**src/rtl/obi_uart_bridge.sv**
```systemverilog
// UART byte-stream to OBI single-word initiator for debug access and firmware loading.
// Optional gnt/rvalid watchdog enabled by defining BRIDGE_TIMEOUT_EN.
module obi_uart_bridge #(
   parameter int unsigned ADDR_WIDTH     = 32
`ifdef BRIDGE_TIMEOUT_EN
   ,
   parameter int unsigned TIMEOUT_CYCLES = 1024
`endif
) (
   input  logic                  clk_i,
   input  logic                  rst_ni,
   input  logic [7:0]            rx_data_i,
   input  logic                  rx_valid_i,
   output logic                  rx_ready_o,
   output logic [7:0]            tx_data_o,
   output logic                  tx_valid_o,
   input  logic                  tx_ready_i,
   output logic                  obi_req_o,
   input  logic                  obi_gnt_i,
   output logic [ADDR_WIDTH-1:0] obi_addr_o,
   output logic                  obi_we_o,
   output logic [3:0]            obi_be_o,
   output logic [31:0]           obi_wdata_o,
   input  logic                  obi_rvalid_i,
   input  logic [31:0]           obi_rdata_i,
   output logic                  busy_o
);

   localparam logic [7:0] CMD_WRITE = 8'h57;
   localparam logic [7:0] CMD_READ  = 8'h52;
   localparam logic [7:0] RSP_ACK   = 8'h4B;
   localparam logic [7:0] RSP_UNK   = 8'h3F;

   typedef enum logic [2:0] {
      IDLE,
      ADDR,
      WDATA,
      REQ,
      RVALID,
      RESP
   } state_e;

   state_e      state_q, state_d;
   logic [1:0]  cnt_q, cnt_d;
   logic [1:0]  last_q, last_d;
   logic        we_q, we_d;
   logic [31:0] addr_q, addr_d;
   logic [31:0] wdata_q, wdata_d;
   logic [31:0] resp_q, resp_d;
   logic        req_q, req_d;
   logic        rx_ready_q, rx_ready_d;
   logic        tx_valid_q, tx_valid_d;
   logic        busy_q, busy_d;
   logic        rx_fire;
   logic        tx_fire;

`ifdef BRIDGE_TIMEOUT_EN
   localparam int unsigned TMO_W = (TIMEOUT_CYCLES > 1) ? $clog2(TIMEOUT_CYCLES) : 1;
   localparam logic [7:0]  RSP_ERR = 8'h45;
   logic [TMO_W-1:0] tmo_q, tmo_d;
   logic             tmo_hit;
   assign tmo_hit = (tmo_q == TMO_W'(TIMEOUT_CYCLES - 1));
`endif

   assign rx_fire = rx_valid_i & rx_ready_q;
   assign tx_fire = tx_valid_q & tx_ready_i;

   // Frame parser, bus handshake and reply sequencer; outputs are decoded from the next state
   always_comb begin
      state_d = state_q;
      cnt_d   = cnt_q;
      last_d  = last_q;
      we_d    = we_q;
      addr_d  = addr_q;
      wdata_d = wdata_q;
      resp_d  = resp_q;
`ifdef BRIDGE_TIMEOUT_EN
      tmo_d   = '0;
`endif
      unique case (state_q)
         IDLE: begin
            if (rx_fire) begin
               if (rx_data_i == CMD_WRITE) begin
                  we_d    = 1'b1;
                  state_d = ADDR;
               end else if (rx_data_i == CMD_READ) begin
                  we_d    = 1'b0;
                  state_d = ADDR;
               end else begin
                  resp_d  = {24'h0, RSP_UNK};
                  last_d  = 2'd0;
                  state_d = RESP;
               end
            end
         end
         ADDR: begin
            if (rx_fire) begin
               // the two address LSBs are forced to zero as the first byte arrives
               if (cnt_q == 2'd0) begin
                  addr_d[7:0] = {rx_data_i[7:2], 2'b00};
               end else begin
                  addr_d[{cnt_q, 3'b000} +: 8] = rx_data_i;
               end
               cnt_d = cnt_q + 2'd1;
               if (cnt_q == 2'd3) begin
                  state_d = we_q ? WDATA : REQ;
               end
            end
         end
         WDATA: begin
            if (rx_fire) begin
               wdata_d[{cnt_q, 3'b000} +: 8] = rx_data_i;
               cnt_d = cnt_q + 2'd1;
               if (cnt_q == 2'd3) begin
                  state_d = REQ;
               end
            end
         end
         REQ: begin
            if (obi_gnt_i) begin
               state_d = RVALID;
`ifdef BRIDGE_TIMEOUT_EN
            end else if (tmo_hit) begin
               resp_d  = {24'h0, RSP_ERR};
               last_d  = 2'd0;
               state_d = RESP;
`endif
            end
         end
         RVALID: begin
            if (obi_rvalid_i) begin
               if (we_q) begin
                  resp_d = {24'h0, RSP_ACK};
                  last_d = 2'd0;
               end else begin
                  resp_d = obi_rdata_i;
                  last_d = 2'd3;
               end
               state_d = RESP;
`ifdef BRIDGE_TIMEOUT_EN
            end else if (tmo_hit) begin
               resp_d  = {24'h0, RSP_ERR};
               last_d  = 2'd0;
               state_d = RESP;
`endif
            end
         end
         RESP: begin
            if (tx_fire) begin
               if (cnt_q == last_q) begin
                  state_d = IDLE;
               end else begin
                  cnt_d = cnt_q + 2'd1;
               end
            end
         end
         default: state_d = IDLE;
      endcase

      if (state_d != state_q) begin
         cnt_d = 2'd0;
      end
`ifdef BRIDGE_TIMEOUT_EN
      if ((state_d == REQ || state_d == RVALID) && state_d == state_q) begin
         tmo_d = tmo_q + 1'b1;
      end
`endif

      req_d      = (state_d == REQ);
      rx_ready_d = (state_d == IDLE) || (state_d == ADDR) || (state_d == WDATA);
      tx_valid_d = (state_d == RESP);
      busy_d     = (state_d != IDLE);
   end

   always_ff @(posedge clk_i or negedge rst_ni) begin
      if (!rst_ni) begin
         state_q    <= IDLE;
         cnt_q      <= 2'd0;
         last_q     <= 2'd0;
         we_q       <= 1'b0;
         addr_q     <= 32'h0;
         wdata_q    <= 32'h0;
         resp_q     <= 32'h0;
         req_q      <= 1'b0;
         rx_ready_q <= 1'b1;
         tx_valid_q <= 1'b0;
         busy_q     <= 1'b0;
`ifdef BRIDGE_TIMEOUT_EN
         tmo_q      <= '0;
`endif
      end else begin
         state_q    <= state_d;
         cnt_q      <= cnt_d;
         last_q     <= last_d;
         we_q       <= we_d;
         addr_q     <= addr_d;
         wdata_q    <= wdata_d;
         resp_q     <= resp_d;
         req_q      <= req_d;
         rx_ready_q <= rx_ready_d;
         tx_valid_q <= tx_valid_d;
         busy_q     <= busy_d;
`ifdef BRIDGE_TIMEOUT_EN
         tmo_q      <= tmo_d;
`endif
      end
   end

   generate
      if (ADDR_WIDTH > 32) begin : g_addr_wide
         assign obi_addr_o = {{(ADDR_WIDTH - 32){1'b0}}, addr_q};
      end else begin : g_addr_narrow
         assign obi_addr_o = addr_q[ADDR_WIDTH-1:0];
      end
   endgenerate

   assign rx_ready_o  = rx_ready_q;
   assign tx_valid_o  = tx_valid_q;
   assign tx_data_o   = resp_q[{cnt_q, 3'b000} +: 8];
   assign obi_req_o   = req_q;
   assign obi_we_o    = we_q;
   // byte enables are only meaningful while a request is on the bus
   assign obi_be_o    = {4{req_q}};
   assign obi_wdata_o = wdata_q;
   assign busy_o      = busy_q;

endmodule

```
**config.mk**
```make
export PLATFORM = ihp-sg13g2
export DESIGN_NAME = obi_uart_bridge
export DESIGN_NICKNAME = d
export VERILOG_FILES = /design/src/rtl/obi_uart_bridge.sv
export SDC_FILE = /design/constraint.sdc
export NUM_CORES = 1
export LEC_CHECK = 0
export BUFFER_PORTS_ARGS = -buffer_cell sg13g2_buf_2
export CORE_ASPECT_RATIO = 1.75
export CORE_UTILIZATION = 23
export CTS_CLUSTER_DIAMETER = 100
export CTS_CLUSTER_SIZE = 7
export DETAILED_ROUTE_END_ITERATION = 7
export GPL_ROUTABILITY_DRIVEN = 1
export GPL_TIMING_DRIVEN = 0
export MAX_ROUTING_LAYER = Metal4
export SLEW_MARGIN = 20
export SYNTH_ARGS = -nofsm -noshare
export SYNTH_HDL_FRONTEND = slang
export SYNTH_SLANG_ARGS = --single-unit
```
**constraint.sdc**
```tcl
create_clock -name clk_i -period 1.7 [get_ports clk_i]
set_clock_uncertainty 0.2 [all_clocks]
set_input_delay 0.34 -clock clk_i [delete_from_list [all_inputs] [get_ports clk_i]]
set_output_delay 0.34 -clock clk_i [all_outputs]
set_load 0.05 [all_outputs]
```
## After elaboration in Yosys (flattened, before gate mapping)

Cells that the tools add are included.

| storage, ports and cells | value |
|---|---|
| logic and storage cells | 92 |
| register bits | 108 |
| bits of input ports | 46 |
| output and inout bits | 81 |

| operators by class | value |
|---|---|
| equality and inequality tests | 21 |
| bitwise gates (word level) | 3 |
| $add $sub $neg | 2 |
| shift operators | 3 |
| reductions and logical operators | 16 |
| muxes and demuxes | 35 |

Operators by type and width:

| kind | count |
|---|---|
| 2-to-1 mux 32 bit | 5 |
| bitwise mux 32 bit | 2 |
| one-hot mux 32 bit (2 select lines) | 1 |
| 2-to-1 mux 3 bit | 11 |
| variable shift 8 x 7 -> 32 bit (first input constant) | 1 |
| indexed part select 32 x 6 -> 8 bit | 1 |
| indexed part select 8 x 7 -> 32 bit | 1 |
| 2-to-1 mux 2 bit | 9 |
| one-hot mux 3 bit (6 select lines) | 1 |
| equality test 8 x 7 -> 1 bit (second input constant) | 2 |
| equality test 3 x 2 -> 1 bit (second input constant) | 4 |
| equality test 3 bit (second input constant) | 3 |
| 2-to-1 mux 8 bit | 1 |
| != test 2 bit (second input constant) | 4 |
| one-hot mux 2 bit (2 select lines) | 2 |
| negator 5 -> 7 bit | 1 |
| equality test 3 x 1 -> 1 bit (second input constant) | 2 |
| logical NOT 3 bit | 2 |
| != test 3 bit (second input constant) | 2 |
| AND reduction 3 bit | 2 |
| nonzero test 3 bit | 2 |
| AND reduction 5 bit | 1 |
| AND reduction 2 bit | 2 |
| AND reduction 4 bit | 1 |
| 12 further kinds | 17 |

## Depth between registers and ports, before layout

Gate-level depths: netlist of run 1.

| logic depth | value |
|---|---|
| depth in word-level cells | 8 |
| gate-level depth with buffers | 8 |
| gate-level depth less buffers | 5 |

## Worst setup path before layout of run 1

OpenSTA, ideal clock, no wires.

| path | value |
|---|---|
| kind | reg-to-output |
| start point | register cnt_q[0] |
| end point | output tx_data_o[2] |
| slack | 281 ps |
| required time | 1160 ps |
| buffers on the path | 2 |
| arrival | 879 ps |
| stages on the path, launching flop included | 4 |
| cells stage by stage | dfrbpq_1 > buf_8 > buf_1 > mux4_1 |

| between the ends | value |
|---|---|
| longest elaborated chain between the ends | 1 |

Ends and longest elaborated chain:

| element | RTL line | source |
|---|---|---|
| start, declared | 44 | `logic [1:0] cnt_q, cnt_d;` |
| start signal, assigned | 193 | `cnt_q <= cnt_d;` |
| indexed part select 32 x 6 -> 8 bit | 219 | `assign tx_data_o = resp_q[{cnt_q, 3'b000} +: 8];` |
| end, declared | 15 | `output logic [7:0] tx_data_o,` |

No other way between the ends.

## Final worst setup path of run 1

Same ends and word-level chain as after synthesis.

==> impl_metrics.json, run 1 <==
{
  "grt_use_metal2_pct": 14.0,
  "final_layout_size_suffix_gt1_share_pct": 32.0,
  "synth_area_mm2": 0.00876,
  "drv_cap": 0,
  "grt_max_degree": 17,
  "max_slew.worst_pin.slew_ps": 259,
  "hpwlAfterDp_mm": 16.4,
  "metal3_length_mm": 8.76,
  "synth_ff_type": "dfrbpq_1",
  "leakage_uw": 1.69,
  "wl_metal2_mm": 11.9,
  "outcome": "complete, but fails checks",
  "io_pins": 127,
  "initial_utilization_pct": 23.5,
  "clock_tree.buffer_depth": 2,
  "finalHoldViolCount": 0,
  "syn_to_final_growth_pct": 32.0,
  "arrival_ps": 1110,
  "grtUsagemetal3_pct": 7.81,
  "end_kind": "primary output",
  "drt_first_pass_iters": 4,
  "metal4_length_um": 269,
  "synth_area_per_cell_um2": 21.8,
  "ys_top_cells_by_area": "dfrbpq_1 (59%), mux2_1 (13%), o21ai_1 (3.7%), mux4_1 (3.5%), nand2_1 (2.8%)",
  "rows": 67,
  "grt_most_used_layer": "Metal2",
  "die_h_um": 293,
  "critPathKind": "flip-flop to primary output",
  "worst_slack_ps": 50.8,
  "hp-class": "primary input to flip-flop",
  "cts_htree_levels": 4,
  "synth_top_area_share_pct": 58.7,
  "grt_antenna_before_repair": 0,
  "violations": "max-fanout violations",
  "routed_wl_mm": 21.0,
  "insertion_delay_ps": 300,
  "drv_slew": 0,
  "yosysWarnings": 1,
  "maxClockFrequency_ghz": 0.606,
  "cts_sinks": 105,
  "coreArea_mm2": 0.0372,
  "synthTopCellsByCount": "dfrbpq_1 (105), mux2_1 (62), o21ai_1 (36)",
  "whs_ps": 21.9,
  "nets": 651,
  "path_clk_slew_ps": 30,
  "avgRoutedWirePerCell_um": 34.3,
  "yosysMostFrequentCell": "dfrbpq_1",
  "pre_cts_ws_ps": -684,
  "die_w_um": 183,
  "synth-seq-cells": 105,
  "n_antenna_cell": 0,
  "synth_cell_types": 35,
  "yosysSeqAreaShare_pct": 58.7,
  "gp_congestion": 0.637,
  "cts_tree": "done",
  "p_per_area_mw_per_mm2": 850,
  "syn-instance-count": 402,
  "grt_overflow_total": 0,
  "drv_fanout": 1,
  "track_usage_pct": 7.33,
  "finalSetupViolCount": 0,
  "cts_buffers": 17,
  "vias": 3471,
  "worstSetupStartpointType": "flip-flop",
  "finalCriticalPeriod_ps": 1650,
  "taps": 0,
  "peakVddDrop_mv": 8.08,
  "dieArea_mm2": 0.0535,
  "route.detailed.drc": 0,
  "cts_root_buf": "buf_8",
  "viasPerCell": 5.69,
  "post-route-period-util_pct": 97.0,
  "synth_top_cell_by_area": "dfrbpq_1",
  "cp.required_ps": 1160,
  "fill_cells": 2401,
  "cp_max_fo": 7,
  "p_total_uw": 9830,
  "relSlewSlack_pct": 89.7,
  "grt_pass1_wl_mm": 30.3,
  "grt_pass1_vias": 3769,
  "use_metal4_pct": 0,
  "drtIter0Drc": 228,
  "ant_nets": 0,
  "portBuffers": 119
}
==> cell families (layout without fill, tap and decap cells) <==
group | count (synthesis) | count (layout) | share of synthesized area [%]
buffers and inverters | 66 | 273 | 7.83
DFF | 105 | 105 | 58.7
xor gates and xnor gates | 2 | 2 | 0.331
muxes | 70 | 70 | 16.3
other | 1 | 2 | 0.0829
AOI/OAI and AO/OA | 55 | 55 | 6.11
and+or+nand+nor | 103 | 103 | 10.6
==> critical path: stages (launching register included) <==
cell and delay, ps:
dfrbpq_1 180, buf_8 80, buf_16 70, buf_16 70, buf_16 70, mux4_1 240
buf_8 100
==> cell type report <==
class,instances,area [um^2],share of cell area [%]
buffer,31,546,4.72
timing repair buffer,183,1940,16.8
tie,2,14.5,0.126
clock buffer,17,749,6.48
inverter,35,192,1.66
clock inverter,7,38.1,0.329
multi-input combinational,230,2940,25.4
sequential,105,5140,44.5
==> routing by layer <==
layer	share of wire, %	vias to the layer above
Metal1	-	1864
Metal2	57	1554
Metal3	42	53
Metal4	1.3	0
Metal5	0	-
==> final timing paths <==
path | from | endpoint | slack (ps) | cells after the start
min in group asynchronous | rst_ni | last_q[0] | 210 | 2
worst max-delay path | cnt_q[0] | tx_data_o[2] | 50 | 6
max in group asynchronous | rst_ni | obi_addr_o[6] | 380 | 5
worst max register to register | state_q[2] | resp_q[26] | 120 | 10
worst min register to register | resp_q[21] | resp_q[21] | 80 | 2
worst min-delay path | obi_rdata_i[28] | resp_q[28] | 20 | 3
==> registers in the layout, indices dropped and copies added, names as in the netlist <==
| register | flops |
|---|---|
| state_q | 3 |
| obi_addr_o | 30 |
| rx_ready_o | 1 |
| obi_wdata_o | 32 |
| obi_we_o | 1 |
| obi_req_o | 1 |
| busy_o | 1 |
| resp_q | 32 |
| last_q | 1 |
| tx_valid_o | 1 |
| cnt_q | 2 |
==> cell usage in the layout (no fill, tap or decap), types with 3 or more instances in the layout <==
| cell | instances |
|---|---|
| mux2_1 | 62 |
| nand2_1 | 34 |
| and2_1 | 11 |
| nor2b_2 | 3 |
| dfrbpq_1 | 105 |
| a21oi_1 | 11 |
| mux4_1 | 8 |
| nand2_2 | 4 |
| nor3_1 | 4 |
| nor2b_1 | 4 |
| nand3_1 | 7 |
| nand2b_1 | 7 |
| buf_1 | 35 |
| nor3_2 | 4 |
| buf_8 | 16 |
| buf_4 | 11 |
| inv_1 | 41 |
| buf_16 | 22 |
| nor2_1 | 13 |
| buf_2 | 131 |
| o21ai_1 | 36 |
| dlygate4sd3_1 | 16 |
| a221oi_1 | 5 |
==> power by group <==
group | internal (uW) | switching (uW)
combinational | 1340 | 1750
clock | 1420 | 738
sequential | 4320 | 250
==> through the flow <==
step,cell area (um^2),instances,setup TNS (ps),util (%)
final,11600,610,0,31.1
after floorplan,8770,403,0,-
after detailed placement,10100,562,-14800,27.3
after CTS,11400,604,-48.6,30.5
after global routing,11600,610,-4.36,31.1
after global placement,9850,522,-41180,26.5
==> timing repair <==
item	CTS	global route
gates cloned	0	0
setup endpoints to repair	34	48
gates resized for setup	28	19
hold buffers	16	0
endpoints found under the hold margin	16	0
setup buffers	2	6
pin swaps	2	4
Power figures use the tool's default switching activity.
==> run 2, diff against run 1 <==
- ABC_AREA: unset -> 0
- CORE_UTILIZATION: 23 -> 54
- CTS_CLUSTER_DIAMETER: 100 -> unset
- PLACE_DENSITY: unset -> 0.82
==> run 2 against run 1 <==
The run still ends with max-fanout violations unresolved. Hold slack got worse by 8.8 ps. Maximum frequency fell by 0.70%. Clock power barely moved. Total power fell by 0.91%. Sequential power barely moved. Register-to-register slack barely moved. Critical path depth fell by 1. Count of clock-buffer cells in the layout did not move. Cell count fell by 2.8%. Global-route usage rose by 6.3 points. Flip-flop and latch count did not move. Non-clock buffer count fell by 17. Largest cell class unchanged.
==> impl_metrics.json, run 2 (same netlist as run 1, synthesis figures left out) <==
{
  "routed_wl_mm": 19.1,
  "grt_most_used_layer": "Metal2",
  "use_metal4_pct": 0.613,
  "grt_pass1_wl_mm": 28.3,
  "grt_max_degree": 17,
  "final_common_cell": "buf_2",
  "syn_to_final_growth_pct": 28.3,
  "cts_root_buf": "buf_8",
  "cts_tree": "done",
  "metal3_length_mm": 7.30,
  "cts_htree_levels": 4,
  "max_stage_delay_ps": 250,
  "track_usage_pct": 13.6,
  "end_kind": "primary output",
  "drv_cap": 0,
  "fill_cells": 625,
  "worstPathCellList": "buf_8, buf_16, buf_16, mux4_1, buf_8",
  "post-route-period-util_pct": 97.7,
  "max_slew.worst_pin.slew_ps": 237,
  "route.detailed.drc": 0,
  "slowest_stage": "mux4_1",
  "p_total_uw": 9740,
  "finalCriticalPeriod_ps": 1660,
  "drt_first_pass_iters": 4,
  "ant_nets": 0,
  "metal4_length_um": 863,
  "clock_tree.buffer_depth": 2,
  "grt_overflow_total": 0,
  "grt_use_metal2_pct": 27.9,
  "peakVddDrop_mv": 8.64,
  "path_clk_slew_ps": 30,
  "p_per_area_mw_per_mm2": 867,
  "maxClockFrequency_ghz": 0.602,
  "arrival_ps": 1120,
  "drv_slew": 0,
  "r2r-end": "obi_wdata_o[6]",
  "cp_max_fo": 8,
  "crit_family": "buffers and inverters",
  "r2r-start": "state_q[2]",
  "viasPerCell": 6.20,
  "hpwlAfterDp_mm": 14.8,
  "grt_pass1_vias": 3747,
  "drv_fanout": 1,
  "reg2regPathDepth": 8,
  "crit_buf_inv": 4,
  "coreArea_mm2": 0.0160,
  "dieArea_mm2": 0.0267,
  "whs_path_depth": 3,
  "whs_ps": 13.2,
  "taps": 0,
  "rrSetupSlack_ps": 110,
  "wl_metal2_mm": 10.9,
  "insertion_delay_ps": 300,
  "cts_buffers": 17,
  "rsz0062_at_grt": "false",
  "finalSetupViolCount": 0,
  "grt_antenna_before_repair": 0,
  "hp-start": "obi_rdata_i[12]",
  "finalHoldViolCount": 0,
  "leakage_uw": 0.407,
  "grtUsagemetal3_pct": 12.7,
  "gp_congestion": 0.701,
  "n_antenna_cell": 0,
  "worstSetupStartpointType": "flip-flop",
  "portBuffers": 119,
  "drtIter0Drc": 280,
  "violations": "max-fanout violations",
  "vias": 3674,
  "relSlewSlack_pct": 90.5,
  "io_pins": 127,
  "cts_sinks": 105,
  "outcome": "complete, but fails checks",
  "final.setup.tns_ps": 0,
  "cp-startpoint": "cnt_q[0]",
  "final_cell_mix": "buf_2 (133), dfrbpq_1 (105), mux2_1 (62)",
  "rows": 44,
  "final_layout_size_suffix_gt1_share_pct": 32.7,
  "critPathKind": "flip-flop to primary output",
  "hold_end": "resp_q[12]",
  "initial_utilization_pct": 54.9,
  "hp-class": "primary input to flip-flop",
  "cp.required_ps": 1160,
  "avgRoutedWirePerCell_um": 32.1,
  "nets": 634,
  "die_h_um": 203,
  "die_w_um": 131
}
## run 2: area by class of cell
| class | count | area, um^2 | area share (%) |
|---|---|---|---|
| plain buffers | 30 | 523 | 4.65 |
| clock buffers | 17 | 749 | 6.67 |
| clock inverters | 7 | 38.1 | 0.339 |
| inverters | 35 | 192 | 1.71 |
| multi-input cells | 230 | 2940 | 26.2 |
| flip-flops and latches | 105 | 5140 | 45.8 |
| tie cells | 2 | 14.5 | 0.129 |
| repair buffers | 167 | 1630 | 14.5 |
## run 2: per-stage QoR
stage | std cells | area [um^2] | util [%] | setup slack [ps]
final | 593 | 11200 | 70.4 | 39.3
after global routing | 593 | 11200 | 70.4 | 3.49
after CTS | 589 | 11100 | 69.3 | -35.7
after detailed placement | 562 | 10100 | 63.5 | -544
after global placement | 522 | 9850 | 61.7 | -332
after floorplan | 403 | 8770 | - | 281
## run 2: worst max-delay path by stage
stage | depth (start not counted) | to
3_3_place_gp | 1 | obi_addr_o[21]
6_report | 5 | tx_data_o[2]
5_1_grt | 10 | resp_q[20]
4_1_cts | 6 | tx_data_o[2]
2_1_floorplan | 3 | tx_data_o[2]
3_5_place_dp | 11 | resp_q[19]
## run 2: metal layers
layer / share of wire (%) / vias to the layer above
Metal5: 0 / -
Metal4: 4.5 / 0
Metal3: 38 / 137
Metal2: 57 / 1712
Metal1: - / 1825
## run 2: worst register-to-register path, stage delays in order (launching register included)
cell and delay [ps]:
dfrbpq_1 200, buf_8 90, buf_1 160, inv_2 100
nand2_1 120, nor3_2 130, and2_1 120, buf_2 160
mux2_1 190
## run 2: where the power goes
group          switching (uW)  internal, uW
Clock                     709          1420
Combinational            1760          1270
Sequential                261          4320
Total                    2730          7010
## run 2: timing repair
item,4_1_cts,5_1_grt
endpoints found under the setup margin,25,22
hold buffers,0,2
gates resized for setup,26,17
endpoints found under the hold margin,0,2
pin swaps,0,1
setup buffers,3,3
==> run 3, diff against run 2 <==
- CAP_MARGIN: unset -> 10
- GPL_TIMING_DRIVEN: 0 -> 1
- clock period: 1.7 -> 1.85 ns (I/O delays scaled with it)
==> run 3 against run 2 <==
The flow still finishes with violations (max-fanout violations). Critical path type unchanged. Hold slack gained 40 ps. Largest power group unchanged. Routed wire length shrank 6.3%. Combinational power shrank 22%. Total power shrank 12%.
==> impl_metrics.json, run 3 (same netlist as run 1, synthesis figures left out) <==
{
  "cts_htree_levels": 4,
  "finish.utilization_pct": 66.5,
  "grt_use_metal2_pct": 26.1,
  "rows": 44,
  "maxClockFrequency_ghz": 0.593,
  "peakVddDrop_mv": 10.4,
  "grt_pass1_wl_mm": 27.3,
  "drt_first_pass_iters": 4,
  "worst_slack_ps": 165,
  "intPower_uw": 6150,
  "dieArea_mm2": 0.0267,
  "nets": 610,
  "drv_fanout": 1,
  "switching_share_pct": 28.2,
  "final_common_cell": "buf_2",
  "grt_most_used_layer": "Metal2",
  "end_kind": "primary output",
  "finalSetupViolCount": 0,
  "die_w_um": 131,
  "path_clk_slew_ps": 30,
  "outcome": "complete, but fails checks",
  "cts_root_buf": "buf_8",
  "routed_wl_mm": 17.9,
  "fill_cells": 701,
  "p_per_area_mw_per_mm2": 807,
  "track_usage_pct": 13.0,
  "final.setup.tns_ps": 0,
  "finalHoldViolCount": 0,
  "vias": 3546,
  "initial_utilization_pct": 54.9,
  "n_antenna_cell": 0,
  "worstSetupStartpointType": "flip-flop",
  "pwr-share-clk_pct": 22.8,
  "grt_pass1_vias": 3703,
  "viasPerCell": 6.23,
  "coreArea_mm2": 0.0160,
  "grt_max_degree": 17,
  "gp_congestion": 0.711,
  "cts_buffers": 17,
  "clock_tree.buffer_depth": 2,
  "hold_buffers": 0,
  "post-route-period-util_pct": 91.1,
  "pre_cts_ws_ps": 84.7,
  "cts_sinks": 105,
  "finalCriticalPeriod_ps": 1690,
  "power.net_switching_uw": 2420,
  "ant_nets": 0,
  "finalNonFillerCells": 569,
  "drv_slew": 0,
  "drtIter0Drc": 244,
  "cp_max_fo": 8,
  "leakage_uw": 0.423,
  "portBuffers": 124,
  "critPathKind": "flip-flop to primary output",
  "die_h_um": 203,
  "insertion_delay_ps": 300,
  "relSlewSlack_pct": 84.6,
  "place_inst": 545,
  "pwr-share-comb_pct": 27.6,
  "syn_to_final_growth_pct": 21.2,
  "power.share.sequential_pct": 49.6,
  "grt_overflow_total": 0,
  "route.detailed.drc": 0,
  "grtUsagemetal3_pct": 12.5,
  "arrival_ps": 1120,
  "max_slew.worst_pin.slew_ps": 387,
  "final_layout_size_suffix_gt1_share_pct": 28.5,
  "cts_tree": "done",
  "use_metal4_pct": 0.403,
  "taps": 0,
  "cp.required_ps": 1280,
  "violations": "max-fanout violations",
  "avgRoutedWirePerCell_um": 31.4,
  "drv_cap": 0,
  "final_cell_mix": "buf_2 (126), dfrbpq_1 (104), mux2_1 (62)",
  "hpwlAfterDp_mm": 14.0,
  "hp-class": "primary input to flip-flop",
  "grt_antenna_before_repair": 0,
  "io_pins": 127,
  "rsz0062_at_grt": "false"
}
-- run 3: cell types whose count changed in the layout (fill, tap and decap cells not counted), sizes merged --
cell,change
buf,-22
dlygate4sd3,-2
-- run 3: final timing paths --
path	cells past startpoint	slack, ps	startpoint	endpoint
max	4	160	cnt_q[0]	tx_data_o[0]
min	3	50	obi_rdata_i[17]	resp_q[17]
max reg2reg	4	250	state_q[1]	obi_wdata_o[29]
min reg2reg	2	90	resp_q[8]	resp_q[8]
max in group asynchronous	4	820	rst_ni	obi_wdata_o[4]
min in group asynchronous	2	260	rst_ni	obi_wdata_o[18]
-- run 3: critical path: stages (launching register included) --
cell      delay (ps)
dfrbpq_1         200
buf_2            160
buf_1            150
mux4_1           160
buf_2            140
-- run 3: metrics by stage --
step / hold slack (ps) / area (um^2) / total power [uW]
5_1_grt: 13.5 / 10600 / 8870
6_report: 53.1 / 10600 / 8570
3_3_place_gp: 71.1 / 9830 / 6540
3_5_place_dp: 78.2 / 9830 / 6620
2_1_floorplan: 62.2 / 8770 / 5950
4_1_cts: 36.5 / 10600 / 8610
-- run 3: metal layers --
metal	up-vias	wire length (um)
Metal5	-	0
Metal4	0	672
Metal3	117	7090
Metal2	1651	10100
Metal1	1778	-
-- run 3: cell type report --
type	count	area, um^2	share of cell area [%]
Sequential cell	105	5150	48.5
Multi-Input combinational cell	230	2920	27.5
Timing Repair Buffer	173	1560	14.7
Clock buffer	17	749	7.06
Inverter	35	192	1.81
Clock inverter	7	38.1	0.359
Tie cell	2	14.5	0.137
-- run 3: what timing repair did --
item | in CTS | in global routing
setup endpoints to repair | 0 | 3
gates resized for setup | 0 | 1
setup buffers | 0 | 0
-- run 3: power groups by stage --
stage,clock (uW),sequential [uW],combinational (uW)
2_1_floorplan,0,4610,1330
3_3_place_gp,0,4250,2290
3_5_place_dp,0,4270,2350
4_1_cts,1980,4250,2370
5_1_grt,2050,4290,2520
6_report,1960,4250,2360
